===== config.mk =====
export PLATFORM = asap7
export DESIGN_NAME = tdc_measurement_controller_flat
export DESIGN_NICKNAME = d
export VERILOG_FILES = /design/src/rtl/tdc_measurement_controller_if.sv /design/src/rtl/tdc_measurement_controller.sv /design/src/flat_wrapper.sv
export SDC_FILE = /design/constraint.sdc
export NUM_CORES = 1
export LEC_CHECK = 0
export BUFFER_PORTS_ARGS = -buffer_cell BUFx2_ASAP7_75t_R
export CAP_MARGIN = 40
export CELL_PAD_IN_SITES_DETAIL_PLACEMENT = 1
export CELL_PAD_IN_SITES_GLOBAL_PLACEMENT = 1
export CORE_MARGIN = 0.75
export CORE_UTILIZATION = 50
export CORNER = TC
export DETAILED_ROUTE_END_ITERATION = 8
export HOLD_SLACK_MARGIN = 12.0
export PLACE_DENSITY_LB_ADDON = 0.1
export SLEW_MARGIN = 15
export SYNTH_ARGS = -nofsm -noshare
export SYNTH_HDL_FRONTEND = slang
export SYNTH_SLANG_ARGS = --single-unit

===== constraint.sdc =====
# times in ps, capacitances in fF
create_clock -name clk -period 1090 [get_ports clk]
set_clock_uncertainty 20 [all_clocks]
set_input_delay 163.5 -clock clk [delete_from_list [all_inputs] [get_ports clk]]
set_output_delay 163.5 -clock clk [all_outputs]
set_load 1 [all_outputs]

===== src/rtl/tdc_measurement_controller_if.sv =====
// Host-side bundle of a TDC measurement controller: measurement control,
// stop strobe with thermometer sample, and the result FIFO read port.
interface tdc_measurement_controller_if #(
    parameter int unsigned COARSE_W   = 16,
    parameter int unsigned FIFO_DEPTH = 4
);
    localparam int unsigned LVL_W = $clog2(FIFO_DEPTH) + 1;

    logic                arm;
    logic                abort;
    logic                hit;
    logic [31:0]         thermo;
    logic [COARSE_W-1:0] window;
    logic [COARSE_W+5:0] dout;
    logic                dout_valid;
    logic                dout_ready;
    logic                busy;
    logic [LVL_W-1:0]    fifo_level;
    logic                overflow;
    logic                clear_ovf;

    // Host / stimulus side.
    modport master (
        output arm, abort, hit, thermo, window, dout_ready, clear_ovf,
        input  dout, dout_valid, busy, fifo_level, overflow
    );

    // Controller side.
    modport slave (
        input  arm, abort, hit, thermo, window, dout_ready, clear_ovf,
        output dout, dout_valid, busy, fifo_level, overflow
    );
endinterface


===== src/rtl/tdc_measurement_controller.sv =====
// Single-shot TDC measurement controller: coarse cycle counter started by arm,
// stopped by hit (fine value = popcount of the thermometer sample) or by the
// window timeout, with results queued in a first-word-fall-through FIFO.
// FIFO_DEPTH must be a power of two, at least 2.
module tdc_measurement_controller #(
    parameter int unsigned COARSE_W   = 16,
    parameter int unsigned FIFO_DEPTH = 4
) (
    input logic                         clk,
    input logic                         rst_n,
    tdc_measurement_controller_if.slave bus
);
    localparam int unsigned AW    = $clog2(FIFO_DEPTH);
    localparam int unsigned LVL_W = AW + 1;
    localparam int unsigned ENT_W = COARSE_W + 6;

    localparam logic [1:0] IDLE   = 2'd0;
    localparam logic [1:0] ARMED  = 2'd1;
    localparam logic [1:0] ENCODE = 2'd2;
    localparam logic [1:0] PUSH   = 2'd3;

    logic [1:0]          state_q, state_d;
    logic [COARSE_W-1:0] coarse_q, coarse_d;
    logic [31:0]         thermo_q, thermo_d;
    logic [ENT_W-1:0]    entry_q, entry_d;
    logic [ENT_W-1:0]    mem_q [FIFO_DEPTH];
    logic [ENT_W-1:0]    mem_d [FIFO_DEPTH];
    logic [AW-1:0]       rd_ptr_q, rd_ptr_d;
    logic [AW-1:0]       wr_ptr_q, wr_ptr_d;
    logic [LVL_W-1:0]    level_q, level_d;
    logic                ovf_q, ovf_d;

    logic [COARSE_W-1:0] win_m1;
    logic                timeout;
    logic [5:0]          ones;
    logic [4:0]          fine;
    logic                fifo_empty, fifo_full;
    logic                pop, push_req, push;

    assign win_m1  = bus.window - COARSE_W'(1);
    assign timeout = (bus.window != '0) && (coarse_q == win_m1);

    // Fine code: count every one in the sample, bubbles included, saturate at 31.
    always_comb begin
        ones = '0;
        for (int i = 0; i < 32; i++) begin
            ones = ones + {5'd0, thermo_q[i]};
        end
        fine = ones[5] ? 5'd31 : ones[4:0];
    end

    // Measurement FSM; abort beats hit, hit beats timeout.
    always_comb begin
        state_d  = state_q;
        coarse_d = coarse_q;
        thermo_d = thermo_q;
        entry_d  = entry_q;
        case (state_q)
            IDLE: begin
                if (bus.arm) begin
                    state_d  = ARMED;
                    coarse_d = '0;
                end
            end
            ARMED: begin
                coarse_d = coarse_q + COARSE_W'(1);
                if (bus.abort) begin
                    state_d = IDLE;
                end else if (bus.hit) begin
                    thermo_d = bus.thermo;
                    entry_d  = {1'b0, coarse_q, 5'd0};
                    state_d  = ENCODE;
                end else if (timeout) begin
                    entry_d = {1'b1, bus.window, 5'd0};
                    state_d = PUSH;
                end
            end
            ENCODE: begin
                if (bus.abort) begin
                    state_d = IDLE;
                end else begin
                    entry_d[4:0] = fine;
                    state_d      = PUSH;
                end
            end
            PUSH: begin
                state_d = IDLE;
            end
            default: begin
                state_d = IDLE;
            end
        endcase
    end

    assign fifo_empty = (level_q == '0);
    assign fifo_full  = (level_q == LVL_W'(FIFO_DEPTH));
    assign pop        = !fifo_empty && bus.dout_ready;
    assign push_req   = (state_q == PUSH);
    // A pop in the same cycle frees the slot the push needs.
    assign push       = push_req && (!fifo_full || pop);

    // FIFO pointers, occupancy, storage and sticky overflow (set beats clear).
    always_comb begin
        mem_d    = mem_q;
        rd_ptr_d = rd_ptr_q;
        wr_ptr_d = wr_ptr_q;
        level_d  = level_q;
        ovf_d    = ovf_q;
        if (push) begin
            mem_d[wr_ptr_q] = entry_q;
            wr_ptr_d        = wr_ptr_q + AW'(1);
        end
        if (pop) begin
            rd_ptr_d = rd_ptr_q + AW'(1);
        end
        if (push && !pop) begin
            level_d = level_q + LVL_W'(1);
        end else if (!push && pop) begin
            level_d = level_q - LVL_W'(1);
        end
        if (push_req && !push) begin
            ovf_d = 1'b1;
        end else if (bus.clear_ovf) begin
            ovf_d = 1'b0;
        end
    end

    // State registers with asynchronous reset.
    always_ff @(posedge clk or negedge rst_n) begin
        if (!rst_n) begin
            state_q  <= IDLE;
            coarse_q <= '0;
            thermo_q <= '0;
            entry_q  <= '0;
            rd_ptr_q <= '0;
            wr_ptr_q <= '0;
            level_q  <= '0;
            ovf_q    <= 1'b0;
            for (int i = 0; i < FIFO_DEPTH; i++) begin
                mem_q[i] <= '0;
            end
        end else begin
            state_q  <= state_d;
            coarse_q <= coarse_d;
            thermo_q <= thermo_d;
            entry_q  <= entry_d;
            rd_ptr_q <= rd_ptr_d;
            wr_ptr_q <= wr_ptr_d;
            level_q  <= level_d;
            ovf_q    <= ovf_d;
            mem_q    <= mem_d;
        end
    end

    // dout is forced to zero while empty so stale storage never shows.
    assign bus.dout       = fifo_empty ? '0 : mem_q[rd_ptr_q];
    assign bus.dout_valid = !fifo_empty;
    assign bus.busy       = (state_q != IDLE);
    assign bus.fifo_level = level_q;
    assign bus.overflow   = ovf_q;
endmodule


===== src/flat_wrapper.sv =====
// flat-port wrapper written by rule: the top's interface ports become plain ports
module tdc_measurement_controller_flat 
#(
    parameter int unsigned COARSE_W   = 16,
    parameter int unsigned FIFO_DEPTH = 4
)
  (clk, rst_n, bus_arm, bus_abort, bus_hit, bus_thermo, bus_window, bus_dout_ready, bus_clear_ovf, bus_dout, bus_dout_valid, bus_busy, bus_fifo_level, bus_overflow);
  tdc_measurement_controller_if #(.COARSE_W(COARSE_W), .FIFO_DEPTH(FIFO_DEPTH)) bus_i ();
  input logic clk;
  input logic rst_n;
  input wire logic [$bits(bus_i.arm)-1:0] bus_arm;
  input wire logic [$bits(bus_i.abort)-1:0] bus_abort;
  input wire logic [$bits(bus_i.hit)-1:0] bus_hit;
  input wire logic [$bits(bus_i.thermo)-1:0] bus_thermo;
  input wire logic [$bits(bus_i.window)-1:0] bus_window;
  input wire logic [$bits(bus_i.dout_ready)-1:0] bus_dout_ready;
  input wire logic [$bits(bus_i.clear_ovf)-1:0] bus_clear_ovf;
  output wire logic [$bits(bus_i.dout)-1:0] bus_dout;
  output wire logic [$bits(bus_i.dout_valid)-1:0] bus_dout_valid;
  output wire logic [$bits(bus_i.busy)-1:0] bus_busy;
  output wire logic [$bits(bus_i.fifo_level)-1:0] bus_fifo_level;
  output wire logic [$bits(bus_i.overflow)-1:0] bus_overflow;
  assign bus_i.arm = bus_arm;
  assign bus_i.abort = bus_abort;
  assign bus_i.hit = bus_hit;
  assign bus_i.thermo = bus_thermo;
  assign bus_i.window = bus_window;
  assign bus_i.dout_ready = bus_dout_ready;
  assign bus_i.clear_ovf = bus_clear_ovf;
  assign bus_dout = bus_i.dout;
  assign bus_dout_valid = bus_i.dout_valid;
  assign bus_busy = bus_i.busy;
  assign bus_fifo_level = bus_i.fifo_level;
  assign bus_overflow = bus_i.overflow;
  tdc_measurement_controller #(.COARSE_W(COARSE_W), .FIFO_DEPTH(FIFO_DEPTH)) u_core (.clk(clk), .rst_n(rst_n), .bus(bus_i));
endmodule

==> results_dict.tcl, run 1 <==
set metrics [dict create \
    status "finished clean" \
    drt-pass1-iter-count 4 \
    synth_ff_type "DFFASRHQNx1" \
    cts_tree "built" \
    cts_resized 0 \
    finalHoldViolations 0 \
    nets 1288 \
    num_rows 62 \
    min_to "u_core.bus.overflow$_DFFE_PN0P_" \
    synth_most_common_cell "DFFASRHQNx1" \
    filler_cell_count 1958 \
    fin_ws_ps 250 \
    reg2reg_to "u_core.entry_q[3]$_DFFE_PN0P_" \
    vias 9437 \
    netlist_area_um2 144 \
    grt_usage_pct 10.2 \
    cts_made_buffers 17 \
    htree_num_levels 4 \
    place_hpwl_um 1890 \
    ff2ff_path_depth 21 \
    startpoint "u_core.thermo_q[0]$_DFFE_PN0P_" \
    wirelength_um 2790 \
    synthDistinctLibCells 39 \
    hold_path_depth 1 \
    fin_cells 1343 \
    die-area_um2 341 \
    ys_top_cells_by_area "DFFASRHQNx1 44%, OA21x2 7.9%, NAND2x1 7.2%" \
    cp.arrival_ps 899 \
    rrSetupSlack_ps 250 \
    crit_type "reg2reg" \
    die_w_um 18.5 \
    placedCellCount 1312 \
    tns_ps 0 \
    cts_hold_buf 0 \
    setup_violations 0 \
    diodes 0 \
    synthArstFlopShare_pct 100 \
    die_y_um 18.5 \
    crit_required_ps 1149 \
    start_util_pct 50.7 \
    coreArea_um2 284 \
    cts_sinks 168 \
    syn_area_per_cell_um2 0.144 \
    worstSetupEndpointType "flip-flop" \
    final_util_pct 56.8 \
    worst_slew_pin_slew_ps 235 \
    relSlewSlack_pct 26.5 \
    grt_pass1_vias 8905 \
    drc 0 \
    r2r-start "u_core.thermo_q[0]$_DFFE_PN0P_" \
    ys_warn_count 1 \
    clk_pin_slew_ps 15 \
    synth_top_area_share_pct 44.2 \
    io_buffers 82 \
    yosys-top-cells-count "168 x DFFASRHQNx1, 119 x NAND2x1, 112 x OA21x2" \
    drive_gt1_share_pct 31.3 \
    wl_per_cell_um 2.07 \
    grt_max_degree 104 \
    startpoint_type "flip-flop" \
    fin_crit_ps 840 \
    cp_max_fo 4 \
    cts_setup_buffers 0 \
    netlist_instances 1001 \
    pre_cts_slack_ps 249 \
    min_from "u_core.bus.overflow$_DFFE_PN0P_" \
    drt_iter0_markers 210 \
    clock.fmax_mhz 1190 \
    hold_path.class "reg2reg" \
    pin_count 83 \
    post-synth-top-area-cell "DFFASRHQNx1" \
    gp_congestion 0.526 \
    grt_pass1_wl_um 4500 \
    areaGrowthSynthToFinish_pct 12.0 \
    ys_ff_latch 168 \
    clockBufferDepth 2 \
    fin_crit_sh_pct 77.0 \
    ys_seq_area_share_pct 44.2 \
    gr-total-overflow 0 \
    rsz0062_at_grt "false" \
    max_cap_violations 0 \
    slew_viol_final 0 \
    root_buffer "BUFx4" \
    clkLatencyLatePin_ps 88 \
    ant_nets 0 \
    vias_per_cell 7.03 \
]
critical path, stage by stage (launching register included):
cell	delay (ps)
DFFASRHQNx1	73
XNOR2x2	45
FAx1	42
INVx1	18
FAx1	40
INVx1	21
FAx1	60
INVx1	23
FAx1	52
INVx1	21
FAx1	56
INVx1	19
FAx1	57
FAx1	39
FAx1	31
INVx1	27
FAx1	41
AND4x1	40
NOR2x1	10
OA211x2	39
OA211x2	35
AO21x1	22
per-stage QoR:
| stage | cell area, um2 | hold slack [ps] |
|---|---|---|
| floorplan | 151 | 34.7 |
| global route | 161 | 40.6 |
| global placement | 156 | 36.2 |
| CTS | 161 | 36.9 |
| detailed placement | 156 | 37.5 |
| finish | 161 | 36.6 |
kinds of logic after synthesis:
group	Yosys count	share of synthesized area (%)
AND/OR/NAND/NOR	298	19.0
other	1	0.0304
adder cells (fa/ha/maj)	27	3.73
AO/OA/AOI/OAI	300	22.4
flip-flops	168	44.2
XOR/XNOR	31	3.46
buffers and inverters	176	7.17
state kept, by name, summed over array words and instances, names as in the netlist:
register	flops
u_core.rd_ptr_q	2
u_core.coarse_q	16
u_core.entry_q	22
u_core.wr_ptr_q	2
u_core.bus.overflow	1
u_core.state_q	2
u_core.mem_q	88
u_core.thermo_q	32
u_core.bus.fifo_level	3
layer usage:
layer / wire, um / vias up / GRT usage (%) / part of all wire, %
M7: 0 / - / 0 / 0
M6: 0 / 0 / 0 / 0
M5: 58 / 0 / 2.33 / 2.1
M4: 187 / 55 / 2.24 / 6.7
M3: 1340 / 402 / 19.9 / 48
M2: 1200 / 5470 / 26.0 / 43
M1: - / 3510 / - / -
final cells by class:
class / instances / area, um2 / share of cell area, %
multi-input cells: 656 / 70.0 / 43.4
flip-flops and latches: 168 / 63.7 / 39.5
tie cells: 168 / 7.35 / 4.56
repair buffers: 86 / 6.71 / 4.16
inverters: 111 / 4.86 / 3.01
clock buffers: 25 / 4.65 / 2.88
well taps: 124 / 3.62 / 2.24
clock inverters: 5 / 0.408 / 0.253
layout by cell type (no fill, tap or decap), types with 2 or more instances in the layout:
cell	synthesis	routed
DFFASRHQNx1	168	168
TIEHIx1	1	168
NAND2x1	119	119
OA21x2	112	112
INVx1	111	111
BUFx2	55	83
AND2x2	62	62
AO21x1	62	62
OA211x2	47	47
AOI21x1	42	42
NOR2x1	39	39
FAx1	25	25
OR3x1	23	23
XNOR2x2	21	21
BUFx10	0	19
AOI22x1	16	16
OAI21x1	14	14
AND3x1	11	11
OR4x1	10	10
XOR2x2	9	9
OR2x2	8	8
OR5x1	7	7
NOR3x1	6	6
AND4x1	4	4
NAND3x1	3	3
OR4x2	3	3
BUFx8	1	3
INVx4	0	3
AO32x1	2	2
AND5x1	2	2
MAJx2	2	2
AOI211x1	2	2
BUFx4	0	2
INVx3	0	2
BUFx6f	5	2
worst max path at each step:
stage | end | slack (ps) | cells after the start
floorplan | u_core.entry_q[3]$_DFFE_PN0P_ | 294 | 21
global placement | u_core.entry_q[3]$_DFFE_PN0P_ | 272 | 21
detailed placement | u_core.entry_q[3]$_DFFE_PN0P_ | 249 | 21
CTS | u_core.entry_q[3]$_DFFE_PN0P_ | 243 | 21
global route | u_core.entry_q[3]$_DFFE_PN0P_ | 212 | 21
finish | u_core.entry_q[3]$_DFFE_PN0P_ | 250 | 21
Power of run 1 is not shown: default switching activity piles up to over one toggle a cycle in this logic, so the estimate is an artifact.
==> run 2, diff against run 1 <==
- clock period: 1090 -> 880 ps (I/O delays scaled with it)
==> run 2 against run 1 <==
  * Global-route usage barely moved
  * Maximum frequency fell by 0.71%
  * Non-clock buffer count rose by 3
  * Die area did not move
  * Setup slack got worse by 220 ps
  * Highest routed layer unchanged
  * Sequential cell count did not move
  * Largest cell class unchanged
  * Wire length fell by 0.43%
  * Clock-buffer cell count fell by 2
  * Register-to-register slack got worse by 220 ps
  * Critical path depth fell by 3
  * First-iteration DRC count rose by 4.3%
  * Core utilization fell by 0.072 points
==> results_dict.tcl, run 2 (synthesized netlist as in run 1, its figures left out) <==
set metrics [dict create \
    status "finished clean" \
    placed_area_um2 156 \
    slew_viol_final 0 \
    grt_pass1_vias 8910 \
    cp.arrival_ps 903 \
    num_rows 62 \
    grt_usage_pct 10.2 \
    wl_per_cell_um 2.06 \
    clockBufferDepth 2 \
    htree_num_levels 4 \
    die-area_um2 341 \
    gr-total-overflow 0 \
    startpoint_type "flip-flop" \
    max_stage_delay_ps 78 \
    wirelength_um 2770 \
    finalHoldViolations 0 \
    fin_crit_ps 846 \
    gp_congestion 0.526 \
    crit_chain "FAx1, FAx1, FAx1, INVx1, FAx1, INVx1, FAx1, INVx1, FAx1, FAx1, FAx1, INVx1, FAx1, AND4x1, NOR2x1, OA211x2, OA211x2, AO21x1" \
    areaGrowthSynthToFinish_pct 11.8 \
    nets 1291 \
    crit_type "reg2reg" \
    crit_end "u_core.entry_q[3]$_DFFE_PN0P_" \
    rrSetupSlack_ps 34 \
    cp_max_fo 3 \
    crit_required_ps 937 \
    ff2ff_path_depth 18 \
    cts_hold_buf 0 \
    vias_per_cell 7.00 \
    clock.fmax_mhz 1180 \
    drc 0 \
    place_hpwl_um 1880 \
    cts_resized 0 \
    grt_pass1_wl_um 4490 \
    hold_path.class "in2reg" \
    cts_sinks 168 \
    reg2reg_to "u_core.entry_q[3]$_DFFE_PN0P_" \
    diodes 0 \
    top_regs "u_core.mem_q (88), u_core.thermo_q (32), u_core.entry_q (22)" \
    die_y_um 18.5 \
    cts_setup_buffers 0 \
    cts_tree "built" \
    setup_violations 0 \
    coreArea_um2 284 \
    placedCellCount 1312 \
    ant_nets 0 \
    drive_gt1_share_pct 31.5 \
    fin_crit_sh_pct 96.1 \
    pin_count 83 \
    startpoint "u_core.thermo_q[14]$_DFFE_PN0P_" \
    relSlewSlack_pct 0.813 \
    whs_ps 34.2 \
    worstSetupEndpointType "flip-flop" \
    clk_pin_slew_ps 17 \
    hold_path_depth 2 \
    crit_path_top_delay_cell "FAx1" \
    fin_area_um2 161 \
    clkLatencyLatePin_ps 86 \
    io_buffers 82 \
    die_w_um 18.5 \
    r2r-start "u_core.thermo_q[14]$_DFFE_PN0P_" \
    start_util_pct 50.7 \
    root_buffer "BUFx4" \
    max_cap_violations 0 \
    worst_slew_pin_slew_ps 317 \
    cp_common_cell "FAx1" \
    drt_iter0_markers 219 \
    vias 9416 \
    cts_made_buffers 17 \
    regMostFlops "u_core.mem_q" \
    fin_cells 1346 \
    tns_ps 0 \
    final_cell_mix "168 x DFFASRHQNx1, 168 x TIEHIx1, 119 x NAND2x1" \
    grt_max_degree 104 \
    largest_reg_flops 88 \
    drt-pass1-iter-count 3 \
]
==> run 2: changes by cell type in the layout (fill, tap and decap cells not counted), sizes merged <==
| cell | previous run | this run |
|---|---|---|
| BUF | 111 | 112 |
| INV | 116 | 118 |
==> run 2: metrics by stage <==
| stage | worst slack [ps] | util (%) |
|---|---|---|
| 2_1_floorplan | 84.5 | - |
| 3_3_place_gp | 62.3 | 54.9 |
| 3_5_place_dp | 39.4 | 54.9 |
| 4_1_cts | 30.6 | 56.5 |
| 5_1_grt | -1.57 | 56.7 |
| 6_report | 34.3 | 56.7 |
==> run 2: worst min-delay path by stage <==
| stage | from | end | slack (ps) |
|---|---|---|---|
| floorplan | u_core.bus.overflow$_DFFE_PN0P_ | u_core.bus.overflow$_DFFE_PN0P_ | 35 |
| global placement | u_core.bus.overflow$_DFFE_PN0P_ | u_core.bus.overflow$_DFFE_PN0P_ | 36 |
| detailed placement | u_core.bus.overflow$_DFFE_PN0P_ | u_core.bus.overflow$_DFFE_PN0P_ | 38 |
| CTS | bus_clear_ovf | u_core.bus.overflow$_DFFE_PN0P_ | 31 |
| global route | bus_clear_ovf | u_core.bus.overflow$_DFFE_PN0P_ | 29 |
| finish | bus_clear_ovf | u_core.bus.overflow$_DFFE_PN0P_ | 34 |
==> run 2: layout make-up <==
type	instances	area (um2)
well taps	124	3.62
clock inverters	7	0.554
flip-flops and latches	168	63.7
repair buffers	89	6.97
multi-input cells	656	70.0
fillers	2010	123
tie cells	168	7.35
inverters	111	4.86
clock buffers	23	4.04
==> run 2: layer usage <==
metal / routed length (um) / up-vias / share of wire (%) / track usage, %
M1: - / 3515 / - / -
M2: 1170 / 5397 / 42 / 25.8
M3: 1350 / 444 / 49 / 20.1
M4: 197 / 60 / 7.1 / 2.09
M5: 58 / 0 / 2.1 / 2.34
M6: 0 / 0 / 0 / 0
M7: 0 / - / 0 / 0
==> run 2: critical path, delay by kind of cell (launching register included) <==
kind                     cells  cell delay, ps
buffers and inverters        4              92
adder cells (fa/ha/maj)      9             504
AND/OR/NAND/NOR              2              50
flip-flops                   1              73
AO/OA/AOI/OAI                3              96
Power of run 2 is left out for the same reason.
==> run 3, diff against run 2 <==
- ABC_CLOCK_PERIOD_IN_PS: default -> 880
- CORE_UTILIZATION: 50 -> 51
- CTS_BUF_LIST: default -> BUFx4_ASAP7_75t_R
==> run 3 against run 2 <==
  * Die area decreased by 1.8%
  * Critical path depth grew 3
  * Maximum frequency grew 1.0%
  * Critical endpoint unchanged
==> results_dict.tcl, run 3 (synthesized netlist as in run 1, its figures left out) <==
set metrics [dict create \
    status "finished clean" \
    drt-pass1-iter-count 3 \
    grt_pass1_vias 9125 \
    vias 9469 \
    regMostFlops "u_core.mem_q" \
    die_w_um 18.3 \
    cp_top_family "adder cells" \
    max_cap_violations 0 \
    coreArea_um2 281 \
    startpoint_type "flip-flop" \
    die-area_um2 335 \
    vias_per_cell 7.03 \
    regArea_um2 63.7 \
    crit_path_top_delay_cell "DFFASRHQNx1" \
    final_util_pct 57.0 \
    clockBufferDepth 2 \
    gr-total-overflow 0 \
    die_y_um 18.3 \
    worstSetupEndpointType "flip-flop" \
    nets 1290 \
    top_regs "u_core.mem_q (88), u_core.thermo_q (32), u_core.entry_q (22)" \
    cts_tree "built" \
    grt_busiest_layer "M2" \
    wl_per_cell_um 2.09 \
    drive_gt1_share_pct 31.6 \
    use_m4_pct 2.46 \
    fin_cells 1347 \
    crit_type "reg2reg" \
    grt_max_degree 90 \
    fin_crit_sh_pct 95.1 \
    tns_ps 0 \
    globalRoutem2Util_pct 24.8 \
    wirelength_um 2820 \
    grt_pass1_wl_um 4600 \
    root_buffer "BUFx4" \
    grt_usage_pct 10.6 \
    start_util_pct 51.2 \
    wl_m4_um 203 \
    cts_setup_buffers 0 \
    areaGrowthSynthToFinish_pct 11.2 \
    cts_sinks 168 \
    crit_required_ps 934 \
    setup_violations 0 \
    grt_util_m3_pct 22.1 \
    clkLatencyLatePin_ps 79 \
    ant_nets 0 \
    num_rows 62 \
    largest_reg_flops 88 \
    finalHoldViolations 0 \
    multi_input_area_um2 70.0 \
    whs_ps 35.3 \
    clk_pin_slew_ps 28 \
    cp.arrival_ps 891 \
    m3RoutedLength_um 1430 \
    path_buf_inv 6 \
    filler_cell_count 1999 \
    gp_congestion 0.538 \
    io_buffers 82 \
    cts_hold_buf 0 \
    drt_iter0_markers 193 \
    worst_slew_pin_slew_ps 235 \
    drc 0 \
    diodes 0 \
    relSlewSlack_pct 26.6 \
    wl_m2_um 1130 \
    rsz0062_at_grt "false" \
    placedCellCount 1314 \
    cts_made_buffers 17 \
    clock.fmax_mhz 1190 \
    cts_resized 0 \
    cp_common_cell "FAx1" \
    cp_max_fo 4 \
    place_hpwl_um 1920 \
    fin_crit_ps 837 \
    hold_path.class "reg2reg" \
    crit_chain "XNOR2x2, FAx1, INVx1, FAx1, INVx1, FAx1, INVx1, FAx1, INVx1, FAx1, INVx1, FAx1, FAx1, FAx1, INVx1, FAx1, AND4x1, NOR2x1, OA211x2, OA211x2, AO21x1" \
    final_cell_mix "168 x DFFASRHQNx1, 168 x TIEHIx1, 119 x NAND2x1" \
    htree_num_levels 4 \
    slew_viol_final 0 \
    pin_count 83 \
    max_stage_delay_ps 77 \
]
## run 3: cell count changes in the layout (fill, tap and decap cells not counted), sizes merged
cell / previous run / this run
BUF: 112 / 106
INV: 118 / 125
## run 3: cell type report
type	count	area share (%)
clock inverter	14	0.792
multi-input combinational	656	43.7
sequential	168	39.8
tie	168	4.59
inverter	111	3.03
clock buffer	18	1.15
timing repair buffer	88	4.73
tap	124	2.26
## run 3: metrics by stage
stage	cell area (um2)	setup slack, ps
CTS	160	36.7
finish	160	42.9
global placement	156	61.4
global route	160	4.98
detailed placement	157	44.4
floorplan	151	84.5
## run 3: worst register-to-register path, stage delays in order, from the launching register on
cell         delay [ps]
DFFASRHQNx1          77
XNOR2x2              45
FAx1                 42
INVx1                19
FAx1                 39
INVx1                20
FAx1                 60
INVx1                23
FAx1                 52
INVx1                21
FAx1                 57
INVx1                19
FAx1                 56
FAx1                 40
FAx1                 32
INVx1                25
FAx1                 39
AND4x1               39
NOR2x1               11
OA211x2              39
OA211x2              36
AO21x1               22
## run 3: per-layer routing
metal	vias to the layer above	share of wire, %
M4	65	7.2
M2	5491	40
M5	0	1.8
M6	0	0
M1	3514	-
M3	399	51
M7	-	0
## run 3: worst paths after layout
kind	from	endpoint	slack, ps	depth (start not counted)
max	u_core.thermo_q[0]$_DFFE_PN0P_	u_core.entry_q[3]$_DFFE_PN0P_	43	21
min	u_core.bus.overflow$_DFFE_PN0P_	u_core.bus.overflow$_DFFE_PN0P_	35	1
max reg2reg	u_core.thermo_q[0]$_DFFE_PN0P_	u_core.entry_q[3]$_DFFE_PN0P_	43	21
min reg2reg	u_core.bus.overflow$_DFFE_PN0P_	u_core.bus.overflow$_DFFE_PN0P_	35	1
max in group asynchronous	rst_n	u_core.mem_q[41]$_DFFE_PN0P_	629	4
min in group asynchronous	rst_n	u_core.thermo_q[5]$_DFFE_PN0P_	37	1
Power of run 3 is left out for the same reason.
